[src/rtl/counter_pkg.sv]
// Shared definitions for the counter operation scheduler: operation codes
// issued to the counter/output stage and the scheduler FSM encoding.
package counter_pkg;

    localparam int OP_W = 3;

    localparam logic [OP_W-1:0] OP_NOP  = 3'b000;
    localparam logic [OP_W-1:0] OP_INC  = 3'b001;
    localparam logic [OP_W-1:0] OP_DEC  = 3'b010;
    localparam logic [OP_W-1:0] OP_LOAD = 3'b011;
    localparam logic [OP_W-1:0] OP_CLR  = 3'b100;
    localparam logic [OP_W-1:0] OP_REF  = 3'b101;

    typedef enum logic {
        ST_IDLE  = 1'b0,
        ST_ISSUE = 1'b1
    } state_e;

endpackage

[src/rtl/counter_op_scheduler_if.sv]
// Request pulses in, one operation at a time out over valid/ready.
// master: the scheduler; slave: the trigger sources and datapath side.
interface counter_op_scheduler_if;
    import counter_pkg::*;

    logic            inc_req;
    logic            dec_req;
    logic            load_req;
    logic            clr_req;
    logic            ref_req;
    logic            op_ready;
    logic            op_valid;
    logic [OP_W-1:0] op_code;
    logic            busy;
    logic            ovf;

    modport master (
        input  inc_req, dec_req, load_req, clr_req, ref_req, op_ready,
        output op_valid, op_code, busy, ovf
    );

    modport slave (
        output inc_req, dec_req, load_req, clr_req, ref_req, op_ready,
        input  op_valid, op_code, busy, ovf
    );

endinterface

[src/rtl/pend_counter.sv]
// Saturating pending-request counter. A consume (dec) or flush is applied
// first, then an incoming pulse is counted on top of the result, so a pulse
// arriving together with a consume or flush is never lost. A pulse that
// would exceed the maximum is dropped and reported on ovf_pulse.
module pend_counter #(
    parameter int PEND_W = 4
) (
    input  logic              clk,
    input  logic              reset,
    input  logic              inc,
    input  logic              dec,
    input  logic              flush,
    output logic [PEND_W-1:0] cnt,
    output logic              ovf_pulse
);

    localparam logic [PEND_W-1:0] CNT_MAX = '1;

    logic [PEND_W-1:0] cnt_q, cnt_d;
    logic [PEND_W-1:0] base;

    // Next count: flush/consume first, then add the new pulse or flag overflow.
    always_comb begin
        base      = cnt_q;
        cnt_d     = cnt_q;
        ovf_pulse = 1'b0;
        if (flush) begin
            base = '0;
        end else if (dec && (cnt_q != '0)) begin
            base = cnt_q - PEND_W'(1);
        end
        cnt_d = base;
        if (inc) begin
            if (base == CNT_MAX) begin
                ovf_pulse = 1'b1;
            end else begin
                cnt_d = base + PEND_W'(1);
            end
        end
    end

    // Count register.
    always_ff @(posedge clk or negedge reset) begin
        if (!reset) begin
            cnt_q <= '0;
        end else begin
            cnt_q <= cnt_d;
        end
    end

    assign cnt = cnt_q;

endmodule

[src/rtl/counter_op_scheduler.sv]
// Collects trigger pulses as pending requests, arbitrates them with fixed
// priority CLR > LOAD > INC/DEC (round-robin) > REF, and issues one operation
// at a time over valid/ready. A granted operation is consumed only when the
// datapath accepts it. REF grants are rate-limited by a holdoff counter.
module counter_op_scheduler #(
    parameter int PEND_W  = 4,
    parameter int REF_GAP = 16
) (
    input  logic                   clk,
    input  logic                   reset,
    counter_op_scheduler_if.master bus
);
    import counter_pkg::*;

    localparam int HO_W = $clog2(REF_GAP + 1);

    state_e            state_q, state_d;
    logic              op_valid_q, op_valid_d;
    logic [OP_W-1:0]   op_code_q, op_code_d;
    logic              load_p_q, load_p_d;
    logic              clr_p_q, clr_p_d;
    logic              ref_p_q, ref_p_d;
    logic              rr_q, rr_d;
    logic              ovf_q, ovf_d;
    logic [HO_W-1:0]   holdoff_q, holdoff_d;

    logic [PEND_W-1:0] inc_cnt, dec_cnt;
    logic              inc_ovf, dec_ovf;
    logic              ref_elig;
    logic [OP_W-1:0]   win;
    logic              issue, accept;
    logic              cons_inc, cons_dec, cons_load, cons_clr, cons_ref;
    logic              clr_grant, ref_grant, incdec_grant;

    // Pending INC and DEC counts; a CLR grant flushes both.
    pend_counter #(.PEND_W(PEND_W)) u_inc_cnt (
        .clk       (clk),
        .reset     (reset),
        .inc       (bus.inc_req),
        .dec       (cons_inc),
        .flush     (clr_grant),
        .cnt       (inc_cnt),
        .ovf_pulse (inc_ovf)
    );

    pend_counter #(.PEND_W(PEND_W)) u_dec_cnt (
        .clk       (clk),
        .reset     (reset),
        .inc       (bus.dec_req),
        .dec       (cons_dec),
        .flush     (clr_grant),
        .cnt       (dec_cnt),
        .ovf_pulse (dec_ovf)
    );

    // Fixed-priority arbiter over registered pending state.
    always_comb begin
        ref_elig = ref_p_q && (holdoff_q == '0);
        win      = OP_NOP;
        if (clr_p_q) begin
            win = OP_CLR;
        end else if (load_p_q) begin
            win = OP_LOAD;
        end else if ((inc_cnt != '0) && (dec_cnt != '0)) begin
            win = rr_q ? OP_DEC : OP_INC;
        end else if (inc_cnt != '0) begin
            win = OP_INC;
        end else if (dec_cnt != '0) begin
            win = OP_DEC;
        end else if (ref_elig) begin
            win = OP_REF;
        end
    end

    // FSM next state and handshake outputs: register the winner in IDLE,
    // hold it in ISSUE until accepted.
    always_comb begin
        state_d    = state_q;
        op_valid_d = op_valid_q;
        op_code_d  = op_code_q;
        issue      = 1'b0;
        accept     = 1'b0;
        case (state_q)
            ST_IDLE: begin
                if (win != OP_NOP) begin
                    op_code_d  = win;
                    op_valid_d = 1'b1;
                    state_d    = ST_ISSUE;
                    issue      = 1'b1;
                end else begin
                    op_code_d  = OP_NOP;
                    op_valid_d = 1'b0;
                end
            end
            ST_ISSUE: begin
                if (bus.op_ready) begin
                    accept     = 1'b1;
                    op_valid_d = 1'b0;
                    op_code_d  = OP_NOP;
                    state_d    = ST_IDLE;
                end
            end
            default: begin
                state_d    = ST_IDLE;
                op_valid_d = 1'b0;
                op_code_d  = OP_NOP;
            end
        endcase
    end

    // Grant side effects and consumption of the accepted source. Flags merge
    // repeated pulses; a pulse on the consume edge keeps the flag set.
    always_comb begin
        cons_inc     = accept && (op_code_q == OP_INC);
        cons_dec     = accept && (op_code_q == OP_DEC);
        cons_load    = accept && (op_code_q == OP_LOAD);
        cons_clr     = accept && (op_code_q == OP_CLR);
        cons_ref     = accept && (op_code_q == OP_REF);
        clr_grant    = issue && (win == OP_CLR);
        ref_grant    = issue && (win == OP_REF);
        incdec_grant = issue && ((win == OP_INC) || (win == OP_DEC));

        load_p_d = (load_p_q && !cons_load) || bus.load_req;
        clr_p_d  = (clr_p_q  && !cons_clr)  || bus.clr_req;
        ref_p_d  = (ref_p_q  && !cons_ref)  || bus.ref_req;
        rr_d     = rr_q ^ incdec_grant;

        if (clr_grant) begin
            ovf_d = 1'b0;
        end else begin
            ovf_d = ovf_q || inc_ovf || dec_ovf;
        end

        if (ref_grant) begin
            holdoff_d = HO_W'(REF_GAP);
        end else if (holdoff_q != '0) begin
            holdoff_d = holdoff_q - HO_W'(1);
        end else begin
            holdoff_d = holdoff_q;
        end
    end

    // State, handshake and pending-flag registers.
    always_ff @(posedge clk or negedge reset) begin
        if (!reset) begin
            state_q    <= ST_IDLE;
            op_valid_q <= 1'b0;
            op_code_q  <= OP_NOP;
            load_p_q   <= 1'b0;
            clr_p_q    <= 1'b0;
            ref_p_q    <= 1'b0;
            rr_q       <= 1'b0;
            ovf_q      <= 1'b0;
            holdoff_q  <= '0;
        end else begin
            state_q    <= state_d;
            op_valid_q <= op_valid_d;
            op_code_q  <= op_code_d;
            load_p_q   <= load_p_d;
            clr_p_q    <= clr_p_d;
            ref_p_q    <= ref_p_d;
            rr_q       <= rr_d;
            ovf_q      <= ovf_d;
            holdoff_q  <= holdoff_d;
        end
    end

    assign bus.op_valid = op_valid_q;
    assign bus.op_code  = op_code_q;
    assign bus.ovf      = ovf_q;
    assign bus.busy     = op_valid_q | clr_p_q | load_p_q | ref_p_q
                        | (inc_cnt != '0) | (dec_cnt != '0);

endmodule

[src/flat_wrapper.sv]
// flat-port wrapper written by rule: the top's interface ports become plain ports
module counter_op_scheduler_flat import counter_pkg::*;
#(
    parameter int PEND_W  = 4,
    parameter int REF_GAP = 16
)
  (clk, reset, bus_inc_req, bus_dec_req, bus_load_req, bus_clr_req, bus_ref_req, bus_op_ready, bus_op_valid, bus_op_code, bus_busy, bus_ovf);
  counter_op_scheduler_if bus_i ();
  input  logic clk;
  input  logic reset;
  input wire logic [$bits(bus_i.inc_req)-1:0] bus_inc_req;
  input wire logic [$bits(bus_i.dec_req)-1:0] bus_dec_req;
  input wire logic [$bits(bus_i.load_req)-1:0] bus_load_req;
  input wire logic [$bits(bus_i.clr_req)-1:0] bus_clr_req;
  input wire logic [$bits(bus_i.ref_req)-1:0] bus_ref_req;
  input wire logic [$bits(bus_i.op_ready)-1:0] bus_op_ready;
  output wire logic [$bits(bus_i.op_valid)-1:0] bus_op_valid;
  output wire logic [$bits(bus_i.op_code)-1:0] bus_op_code;
  output wire logic [$bits(bus_i.busy)-1:0] bus_busy;
  output wire logic [$bits(bus_i.ovf)-1:0] bus_ovf;
  assign bus_i.inc_req = bus_inc_req;
  assign bus_i.dec_req = bus_dec_req;
  assign bus_i.load_req = bus_load_req;
  assign bus_i.clr_req = bus_clr_req;
  assign bus_i.ref_req = bus_ref_req;
  assign bus_i.op_ready = bus_op_ready;
  assign bus_op_valid = bus_i.op_valid;
  assign bus_op_code = bus_i.op_code;
  assign bus_busy = bus_i.busy;
  assign bus_ovf = bus_i.ovf;
  counter_op_scheduler #(.PEND_W(PEND_W), .REF_GAP(REF_GAP)) u_core (.clk(clk), .reset(reset), .bus(bus_i));
endmodule
[config.mk]
export PLATFORM = asap7
export DESIGN_NAME = counter_op_scheduler_flat
export DESIGN_NICKNAME = d
export VERILOG_FILES = /design/src/rtl/counter_pkg.sv /design/src/rtl/counter_op_scheduler_if.sv /design/src/rtl/pend_counter.sv /design/src/rtl/counter_op_scheduler.sv /design/src/flat_wrapper.sv
export SDC_FILE = /design/constraint.sdc
export NUM_CORES = 1
export LEC_CHECK = 0
export ABC_CLOCK_PERIOD_IN_PS = 299
export BUFFER_PORTS_ARGS = -buffer_cell BUFx2_ASAP7_75t_R
export CAP_MARGIN = 20
export CORE_MARGIN = 1
export CORE_UTILIZATION = 32
export CORNER = TC
export DETAILED_ROUTE_END_ITERATION = 8
export SLEW_MARGIN = 30
export SYNTH_ARGS = -nofsm -noshare
export SYNTH_HDL_FRONTEND = slang
export SYNTH_HIERARCHICAL = 1
export SYNTH_MINIMUM_KEEP_SIZE = 0
export SYNTH_SLANG_ARGS = --single-unit
export TNS_END_PERCENT = 100
[constraint.sdc]
# times in ps, capacitances in fF
create_clock -name clk -period 299 [get_ports clk]
set_input_delay 14.95 -clock clk [delete_from_list [all_inputs] [get_ports clk]]
set_output_delay 14.95 -clock clk [all_outputs]
set_load 5 [all_outputs]
# Yosys cells after proc, flatten, opt, wreduce, memory -nomap -nowiden
# Cells that the tools add are included.
# op_classes
n_div,0
order_cmp,0
add_sub_neg,5
muxes,33
multipliers,0
n_reduce_logical,30
n_eq_ne,12
shift,0
bitwise,7
# op_table
operator,count
$mux W4,8
$mux W3,8
$logic_and A1 B1 Y1,15
$eq A3 B3 Y1 const B,4
$mux W1,11
$mux W5,2
$eq A3 B2 Y1 const B,3
$add A4 B1 Y4 const B,2
$eq A4 B4 Y1 const B,2
$reduce_bool A4 Y1,2
$sub A4 B1 Y4 const B,2
$eq A3 B1 Y1 const B,2
$logic_or A1 B1 Y1,6
$pmux W3 S2,1
$logic_not A5 Y1,1
$or A1 B1 Y1,5
$reduce_bool A5 Y1,1
$sub A5 B1 Y5 const B,1
$pmux W1 S2,2
$logic_not A1 Y1,3
$reduce_bool A3 Y1,1
$mux W2,1
$ne A2 B2 Y1 const B,1
$reduce_bool A2 Y1,1
other kinds (2),2
# totals
output_inout_bits,6
n_memories,0
input_bits,8
mem_bits_ro,0
latchBits,0
register_bits,23
mem_bits_rw,0

# Logic depth before layout (Yosys ltp)
# Gate-level depths: netlist of run 1.
# logic_depth
depth_word,19
depth_mapped,11
depth_no_buf,9

# By module
# Netlist of run 1, hierarchy kept.
# modules_own_cells
mod,seq_area_each_um2,instances,area_per_inst_um2,cells_each
counter_op_scheduler,5.686,1,11.649,81
pend_counter,1.516,2,4.782,37

# Worst setup path after synthesis of run 1
# Ideal clock, no wire load.
# synth_path
path_kind,register -> register
from,register u_core.state_q
to,"register u_core.ovf_q, in the netlist u_core/bus.ovf"
setup_ps,8.5
path_slack_ps,-32.4
n_path_buf,2
stages_incl_launch_ff,12
arrival_ps,322.8
synth_period_minus_slack_ps,331.4
path_cell_list,DFFASRHQNx1 BUFx3 INVx1 AND2x2 AND4x1 OR2x2 OAI21x1 OA211x2 BUFx6f AND3x4 OR3x1 OA21x2
# synth_via
word_cells_on_any_way,20
# synth_lines
element,line_no,rtl
start: declaration,counter_op_scheduler.sv:17,"state_e state_q, state_d;"
start signal: assignment,counter_op_scheduler.sv:156,state_q <= state_d;
$mux W1,counter_op_scheduler.sv:83,case (state_q)
$logic_and A1 B1 Y1,counter_op_scheduler.sv:115,cons_dec = accept && (op_code_q == OP_DEC);
via u_core.cons_dec,counter_op_scheduler.sv:32,"logic cons_inc, cons_dec, cons_load, cons_clr, cons_ref;"
$logic_and A1 B1 Y1,pend_counter.sv:29,end else if (dec && (cnt_q != '0)) begin
$mux W4,pend_counter.sv:29,
$mux W4,pend_counter.sv:27,if (flush) begin
$eq A4 B4 Y1,pend_counter.sv:34,if (base == CNT_MAX) begin
$mux W1,pend_counter.sv:34,
$mux W1,pend_counter.sv:33,if (inc) begin
via u_core.dec_ovf,counter_op_scheduler.sv:28,"logic inc_ovf, dec_ovf;"
$logic_or A1 B1 Y1,counter_op_scheduler.sv:131,ovf_d = ovf_q || inc_ovf || dec_ovf;
$mux W1,counter_op_scheduler.sv:128,if (clr_grant) begin
via u_core.ovf_d,counter_op_scheduler.sv:24,"logic ovf_q, ovf_d;"
end signal: assignment,counter_op_scheduler.sv:163,ovf_q <= ovf_d;
end: declaration,counter_op_scheduler.sv:24,
# The timed path passes the listed nets, and every way through them passes these cells.
# A chain may end at the register's enable or synchronous reset.

# Worst setup path in the final report of run 1
# Ends and elaborated chain as after synthesis.

==> key figures, run 1 <==
Placement
  • Placed cell count: 261
  • Final GP Congestion: around 0.53
  • Port bufs: 13
  • Final HPWL DP: 296 um

Critical path
  • Arr. time, crit path: 357 ps
  • Largest delay contributor family on the critical path: simple AND/OR/NAND/NOR gates
  • CP Capture Type: register
  • CP Data Required Time: around 350 ps
  • CP Cell Sequence: INVx2 -> AND2x2 -> AND4x2 -> AND4x2 -> OR3x1 -> INVx1 -> AND3x4 -> OR3x1 -> OA21x2
  • Critical path buffer and inverter count: 2
  • Setup crit start kind: register
  • CP peak stage delay: about 73 ps
  • CP max stage cell: DFFASRHQNx1
  • Crit path kind: reg -> reg
  • Worst-path maximum fanout: 5

Final layout
  • Fin nets: 237
  • Ant. Diodes: 0
  • Fraction of layout cells with a size suffix above 1: a little over two fifths
  • Commonest non-fill, non-tap cell in the layout: BUFx2
  • P&R area growth vs syn: 33.6%
  • Non-Filler Instances: 286
  • Most frequent cells in the layout: BUFx2, BUFx3, INVx1
  • Final core utilization: roughly 45%

Floorplan
  • Core ar.: 63.4 um^2
  • Rows: 29
  • Initial Util: approximately 33%
  • # IOs: 14
  • Die X: 10.1 um
  • Die span in y: roughly 10 um
  • Die area: between 100 and 150 um^2

Clocking
  • Root buf cell: BUFx2
  • Clk sinks: 23
  • Buffer levels on the longest clock path: 2
  • CTS tree: built
  • Num CTS Buffers: 3
  • Worst-skew pair later-pin latency: a little over 50 ps
  • Clock slew at reported path FFs: 45 ps
  • H-tree depth: 1

Detailed routing
  • Detailed-route wire length per cell: 1.41 um
  • M2 wire length: 171 um
  • M4 Wirelength: around 22 um
  • DRT Wirelength: 404 um
  • M3 wire length: 200 um
  • Vias per cell: 5.80
  • Vias: 1,659
  • 1st-iter DRT viols: 23
  • Total iterations of the first detailed-routing run: 2
  • Antenna viol nets, final: 0
  • Drt drc: 0

Global route
  • Vias in the first global route: 1,577
  • All-Layer GR Usage: 5.13%
  • Gr ovfl total: 0
  • Largest net degree at the start of global routing: 24
  • First-pass GRT wire length: 671 um

Synth
  • Top_reg_cell synth: DFFASRHQNx1
  • Cell count after synthesis: roughly 160
  • Avg Synthesized Cell Area: 0.137 um^2
  • Synthesized area: 21.2 um^2
  • Synth cell types: 31
  • Yosys reg bits: 23
  • Yosys top cell area share: 41.1%
  • Most area-consuming cells after synthesis: DFFASRHQNx1, INVx1, OA21x2
  • Yosys warning count: 35
  • Sequential area share after synthesis: roughly two fifths
  • Asr flop ratio synth: between 90% and 100%
  • Yosys top cell by area: DFFASRHQNx1

Run
  • Max cap viols: 0

STA
  • Max Fclk: between 3000 and 4000 MHz
  • Relative slew slack: 68.3%
  • Fin crit share: 103%
  • Worst-Margin Slew: roughly 100 ps
  • Setup Skew: ~6 ps
  • Smallest hold slack: -0.177 ps
  • Final setup viols: 3
  • Unrepaired setup endpoints after global routing: yes
  • Final worst slack: -8.73 ps
  • Max Slew Vio Count: 0
  • Min Tclk post-route: 308 ps
  • Final Hold Vio Count: 1

Status
  • Failing checks: hold timing, setup timing
  • Status: complete, but fails checks

Power and ir drop
  • Power per cell area: 14,600 nW/um^2
  • Worst vdd ir: 2600 uV
  • Leak pwr: about 22 nW

Min path
  • Class of the worst hold path: in -> async
## sequential cells by signal, indices dropped and copies added (netlist names)
register and cells:
u_core/clr_p_q 1, u_core/bus.op_valid 1, u_core/state_q 1, u_core/holdoff_q 5, u_core/u_dec_cnt/cnt 4, u_core/ref_p_q 1
u_core/rr_q 1, u_core/u_inc_cnt/cnt 4, u_core/bus.ovf 1, u_core/bus.op_code 3, u_core/load_p_q 1
## cell usage after synthesis, types with 3 or more instances
cell / n
OR3x1: 6
NAND3x1: 5
OA21x2: 11
OAI21x1: 4
AND5x1: 5
NAND2x1: 7
AND4x1: 3
INVx1: 27
AOI21x1: 3
DFFASRHQNx1: 23
AND2x2: 9
AND3x1: 8
OR4x2: 3
AO21x1: 9
AND4x2: 3
OR5x1: 3
TIEHIx1: 3
## cells by family after synthesis
kind of cell | after synthesis | synth area share, %
xor gates and xnor gates | 1 | 0.756
DFF | 23 | 41.1
buffers and inverters | 32 | 7.90
other | 3 | 0.619
and+or+nand+nor | 62 | 31.9
AOI/OAI and AO/OA | 34 | 17.7
## power breakdown
group | internal, mW | switching [mW]
clock network | 0.0121 | 0.0309
logic | 0.120 | 0.131
registers | 0.102 | 0.0189
total | 0.234 | 0.180
## worst min-delay path: cells and delay by family
family / cells / cell delay [ps]
buffers and inverters: 3 / 79
## what timing repair did
action / CTS / global route
pin swaps: 5 / 5
gates resized for setup: 3 / 0
setup buffers: 5 / 2
endpoints found under the setup margin: 4 / 5
cloned: 0 / 0
hold buffers: 14 / 0
endpoints found under the hold margin: 34 / 0
## per-layer routing
| layer | global-route usage [%] | vias up | part of all wire, % |
|---|---|---|---|
| M7 | 0 | - | 0 |
| M6 | 0 | 0 | 0 |
| M5 | 1.48 | 0 | 2.2 |
| M4 | 1.54 | 11 | 5.4 |
| M3 | 10.2 | 52 | 50 |
| M2 | 11.7 | 931 | 42 |
| M1 | - | 665 | - |
## worst paths after layout
path                                     start                       to  slack (ps)  cells past startpoint
max                             u_core/state_q           u_core/bus.ovf          -9                      9
min                                      reset      u_core/holdoff_q[2]        -0.2                      3
max reg2reg                     u_core/state_q           u_core/bus.ovf          -9                      9
min reg2reg                u_core/holdoff_q[3]      u_core/holdoff_q[3]          64                      1
max in group asynchronous                reset  u_core/u_inc_cnt/cnt[2]         270                      3
min in group clk                   bus_dec_req  u_core/u_dec_cnt/cnt[1]           3                      4
## final cells by class
class / instances / area [um^2]
repair buffers: 52 / 4.23
tie cells: 23 / 1.01
multi-input cells: 97 / 11.1
well taps: 58 / 1.69
fillers: 338 / 35.1
flip-flops and latches: 23 / 8.72
inverters: 29 / 1.33
clock buffers: 3 / 0.219
clock inverters: 1 / 0.0875
## per-stage QoR
step | hold slack (ps) | setup slack (ps) | total power, mW | area [um^2] | TNS (ps)
6_report | -0.177 | -8.73 | 0.415 | 28.3 | -24.5
5_1_grt | 1.61 | -17.3 | 0.429 | 28.3 | -52.3
4_1_cts | 1.69 | -7.83 | 0.409 | 28.2 | -22.0
3_5_place_dp | 35.1 | 1.19 | 0.344 | 26.0 | 0
3_3_place_gp | 35.6 | 2.88 | 0.345 | 26.0 | 0
2_1_floorplan | -6.21 | -23.4 | 0.292 | 22.1 | -24.6
Note: power is estimated with default switching activity, not from simulation.
==> run 2: changes to the inputs <==
--- a/config.mk
+++ b/config.mk
@@ -12,6 +12,8 @@
 export CORE_UTILIZATION = 32
 export CORNER = TC
 export DETAILED_ROUTE_END_ITERATION = 8
+export GPL_ROUTABILITY_DRIVEN = 0
+export SETUP_SLACK_MARGIN = 50.0
 export SLEW_MARGIN = 30
 export SYNTH_ARGS = -nofsm -noshare
 export SYNTH_HDL_FRONTEND = slang
==> key figures, run 2 (synthesized netlist as in run 1, its figures left out) <==
Detailed routing
  • Total iterations of the first detailed-routing run: 3
  • Vias per cell: slightly below 6
  • Detailed-route wire length per cell: 1.42 um
  • Top Layer Used: M5
  • M3 wire length: 217 um
  • DRT Wirelength: ~410 um
  • Drt drc: 0
  • 1st-iter DRT viols: 25
  • Vias: 1,677
  • M4 Wirelength: 22 um
  • M2 wire length: 168 um
  • Antenna viol nets, final: 0

STA
  • Min Tclk post-route: 301 ps
  • Relative slew slack: 67.1%
  • Final TNS setup: -2.00 ps
  • Unrepaired setup endpoints after global routing: yes
  • Final worst slack: -2.00 ps
  • Max Fclk: between 3000 and 4000 MHz
  • Setup Skew: 4.90 ps
  • Fin crit share: 101%
  • Worst-Margin Slew: 105 ps
  • Max Slew Vio Count: 0
  • Final Hold Vio Count: 0
  • Final setup viols: 1

Floorplan
  • Die span in y: 10.1 um
  • # IOs: 14
  • Rows: 29
  • Initial Util: 33.4%
  • Core ar.: ~63 um^2
  • Die X: 10.1 um
  • Die area: 103 um^2

Global route
  • First-pass GRT wire length: 690 um
  • Vias in the first global route: 1,620
  • All-Layer GR Usage: 5.22%
  • Largest net degree at the start of global routing: 24
  • Gr ovfl total: 0

Final layout
  • Design Area, Final: 29.1 um^2
  • Fin nets: roughly 240
  • Most frequent cells in the layout: BUFx3, BUFx2, INVx1, DFFASRHQNx1, TIEHIx1
  • Register bank with the most flops: u_core/holdoff_q
  • Filler cells: approximately 350
  • Max FFs per register: 5
  • P&R area growth vs syn: 37.3%
  • Commonest non-fill, non-tap cell in the layout: BUFx3
  • Ant. Diodes: 0
  • Fraction of layout cells with a size suffix above 1: between 40% and 50%

Placement
  • Port bufs: 13
  • Placed cell area: 26.2 um^2
  • Final HPWL DP: 295 um

Clocking
  • Clk sinks: 23
  • Num CTS Buffers: 3
  • Clock slew at reported path FFs: 40 ps
  • Buffer levels on the longest clock path: 2
  • Worst-skew pair later-pin latency: 49 ps
  • CTS tree: built
  • Root buf cell: BUFx2
  • H-tree depth: 1

Critical path
  • Setup crit start kind: register
  • Crit path kind: reg -> reg
  • Arr. time, crit path: 353 ps
  • CP Data Required Time: 351 ps
  • CP peak stage delay: between 70 and 80 ps
  • CP Capture Type: register
  • Worst-path maximum fanout: 5
  • CP Cell Sequence: INVx2 -> AND2x2 -> AND4x2 -> OR2x2 -> OAI21x1 -> OA211x2 -> AND3x4 -> OR3x1 -> OA21x2
  • CP max stage cell: DFFASRHQNx1

Status
  • Status: complete, but fails checks
  • Failing checks: setup timing

Power and ir drop
  • Leak pwr: 24.1 nW
  • Power per cell area: 14,900 nW/um^2
  • Worst vdd ir: 3320 uV

Run
  • Max cap viols: 0

Min path
  • Class of the worst hold path: in -> reg
run 2: through the flow:
stage,total power [mW],hold slack [ps],std cells,util (%),setup slack (ps)
2_1_floorplan,0.292,-6.21,175,-,-23.2
3_3_place_gp,0.347,35.3,262,41.4,0.336
3_5_place_dp,0.346,35.0,262,41.4,-2.18
4_1_cts,0.421,1.24,288,45.1,0.0636
5_1_grt,0.448,1.52,291,45.9,-8.56
6_report,0.433,2.87,291,45.9,-2.00
run 2: final timing paths:
path	from	slack, ps	depth (start not counted)	endpoint
setup / recovery	u_core/state_q	-2	9	u_core/bus.ovf
hold / removal	bus_inc_req	3	4	u_core/u_inc_cnt/cnt[0]
setup reg to reg	u_core/state_q	-2	9	u_core/bus.ovf
hold reg to reg	u_core/holdoff_q[3]	64	1	u_core/holdoff_q[3]
max in group asynchronous	reset	264	3	u_core/u_dec_cnt/cnt[0]
min in group asynchronous	reset	3	3	u_core/u_inc_cnt/cnt[1]
run 2: worst max-delay path: cells and delay by family, from the launching register on:
kind | cells | cell delay (ps)
buf+inv | 1 | 13
flops | 1 | 72
simple gates | 5 | 148
compound gates | 3 | 71
run 2: layout make-up:
type                    count  area, um^2  area share [%]
multi-input cells          97        11.1            38.2
flip-flops and latches     23        8.72            29.9
repair buffers             57        4.94            17.0
well taps                  58        1.69            5.81
inverters                  29        1.36            4.65
tie cells                  23        1.01            3.45
clock buffers               4       0.292            1.00
run 2: repair_timing:
item                                   4_1_cts  5_1_grt
setup buffers                               11        3
resized for setup                            3        5
pin swaps                                    6        9
endpoints found under the hold margin       31        0
setup endpoints to repair                   13       13
hold buffers                                11        0
run 2: report_power, final:
group | internal (mW) | switching [mW]
Combinational | 0.134 | 0.136
Clock | 0.0137 | 0.0275
Sequential | 0.102 | 0.0192
run 2: layer usage:
layer	up-vias	global-route usage (%)
M7	-	0
M6	0	0
M5	0	1.10
M4	7	1.34
M3	47	11.1
M2	948	11.6
M1	675	-
==> run 3: changes to the inputs <==
==> constraint.sdc (replaced) <==
# times in ps, capacitances in fF
create_clock -name clk -period 299 [get_ports clk]
set_input_delay 14.95 -clock clk [delete_from_list [all_inputs] [get_ports clk]]
set_output_delay 14.95 -clock clk [all_outputs]
set_load 2 [all_outputs]
==> key figures, run 3 (synthesized netlist as in run 1, its figures left out) <==
Detailed routing
  • Antenna viol nets, final: 0
  • 1st-iter DRT viols: 19
  • Vias: roughly 1.7k
  • Detailed-route wire length per cell: between 1 and 1.5 um
  • Vias per cell: 5.80
  • Drt drc: 0
  • Total iterations of the first detailed-routing run: 3
  • DRT Wirelength: 423 um

Final layout
  • Ant. Diodes: 0
  • Max FFs per register: 5
  • Fraction of layout cells with a size suffix above 1: between 40% and 50%
  • Commonest non-fill, non-tap cell in the layout: BUFx3
  • P&R area growth vs syn: 39.6%
  • Register bank with the most flops: u_core/holdoff_q
  • Fin nets: 244
  • Most frequent cells in the layout: BUFx3, BUFx2, INVx1, DFFASRHQNx1, TIEHIx1

Floorplan
  • Rows: 29
  • Die span in y: 10.1 um
  • Die X: 10.1 um
  • # IOs: 14
  • Die area: 103 um^2
  • Initial Util: approximately 33%
  • Core ar.: 63.4 um^2

STA
  • Worst-Margin Slew: about 110 ps
  • Final Hold Vio Count: 0
  • Unrepaired setup endpoints after global routing: yes
  • Max Slew Vio Count: 0
  • Max Fclk: between 3000 and 4000 MHz
  • Smallest hold slack: 0.547 ps
  • Setup Skew: 5.86 ps
  • Fin crit share: 101%
  • Final worst slack: -3.28 ps
  • Relative slew slack: 66.0%
  • Min Tclk post-route: about 300 ps
  • Final setup viols: 3

Global route
  • Vias in the first global route: roughly 1.6k
  • All-Layer GR Usage: approximately 5.2%
  • First-pass GRT wire length: roughly 700 um
  • Largest net degree at the start of global routing: 24
  • Gr ovfl total: 0

Critical path
  • Arr. time, crit path: roughly 350 ps
  • CP Cell Sequence: INVx2 -> AND2x2 -> AND4x2 -> OR2x2 -> OAI21x1 -> OA211x2 -> AND3x4 -> OR3x1 -> OA21x2
  • CP max stage cell: DFFASRHQNx1
  • CP Capture Type: register
  • Largest delay contributor family on the critical path: simple AND/OR/NAND/NOR gates
  • Crit path kind: reg -> reg
  • Setup crit start kind: register
  • CP peak stage delay: 72 ps
  • Worst-path maximum fanout: 5
  • CP Data Required Time: 350 ps
  • Critical path buffer and inverter count: 1

Power and ir drop
  • Tot Pwr: 0.446 mW
  • Net Sw Power: approximately 0.18 mW
  • Leak pwr: 25.1 nW
  • Switching fraction of total power: 40.0%
  • Comb power frac: 60.5%
  • Sequential Power Share: 27.5%
  • Internal power: 0.267 mW
  • Worst vdd ir: 3600 uV
  • Power per cell area: 15,100 nW/um^2
  • Clk pwr share: a little under an eighth

Status
  • Status: complete, but fails checks
  • Failing checks: setup timing

Run
  • Max cap viols: 0

Clocking
  • Clock slew at reported path FFs: 44 ps
  • Root buf cell: BUFx2
  • Buffer levels on the longest clock path: 2
  • Worst-skew pair later-pin latency: 50 ps
  • Clk sinks: 23
  • H-tree depth: 1
  • Num CTS Buffers: 3
  • CTS tree: built

Placement
  • Final HPWL DP: approximately 300 um
  • Port bufs: 13

Min path
  • Class of the worst hold path: in -> async
## run 3: power groups by stage
stage	clock, mW	sequential [mW]	combinational, mW
global placement	0	0.130	0.214
global route	0.0570	0.124	0.282
floorplan	0	0.131	0.154
CTS	0.0549	0.123	0.244
detailed placement	0	0.130	0.215
finish	0.0534	0.122	0.270
## run 3: worst reg2reg max path, stage by stage (launching register included)
cell	delay, ps
DFFASRHQNx1	72
INVx2	13
AND2x2	21
AND4x2	45
OR2x2	29
OAI21x1	13
OA211x2	42
AND3x4	26
OR3x1	26
OA21x2	18
## run 3: path summary, 6_finish.rpt
| kind | start | endpoint | slack, ps | depth (start not counted) |
|---|---|---|---|---|
| min in group clk | bus_dec_req | u_core/u_dec_cnt/cnt[0] | 2 | 4 |
| max | u_core/state_q | u_core/bus.ovf | -3 | 9 |
| min reg2reg | u_core/holdoff_q[3] | u_core/holdoff_q[3] | 64 | 1 |
| max in group asynchronous | reset | u_core/u_dec_cnt/cnt[2] | 263 | 3 |
| min | reset | u_core/u_dec_cnt/cnt[0] | 0.5 | 3 |
| max reg2reg | u_core/state_q | u_core/bus.ovf | -3 | 9 |
## run 3: repair_timing
action | 4_1_cts | 5_1_grt
pin swaps | 12 | 9
hold endpoints to repair | 32 | 0
resized for setup | 6 | 6
endpoints found under the setup margin | 13 | 17
hold buffers | 11 | 0
cloned | 0 | 0
setup buffers | 5 | 9
## run 3: layer usage
metal	vias to the layer above	global-route usage, %	part of all wire (%)	routed length, um
M1	679	-	-	-
M2	947	11.8	39	166
M3	67	10.6	52	221
M4	7	1.62	6.9	29
M5	0	1.10	1.2	5
M6	0	0	0	0
M7	-	0	0	0
## run 3: final cells by class
type                    count  area, um^2
inverters                  29        1.36
clock buffers               4       0.423
flip-flops and latches     23        8.72
multi-input cells          97        11.2
well taps                  58        1.69
tie cells                  23        1.01
repair buffers             59        5.23
fillers                   339        33.8
## run 3: stage by stage
step | worst slack (ps) | cells | utilization, % | instance area (um^2) | TNS (ps)
after floorplan | -22.9 | 175 | - | 22.1 | -24.2
after global placement | 4.46 | 264 | 41.6 | 26.4 | 0
after detailed placement | 2.79 | 264 | 41.6 | 26.4 | 0
after CTS | -1.80 | 284 | 44.9 | 28.4 | -2.79
after global routing | -10.4 | 293 | 46.7 | 29.6 | -41.4
final | -3.28 | 293 | 46.7 | 29.6 | -5.68
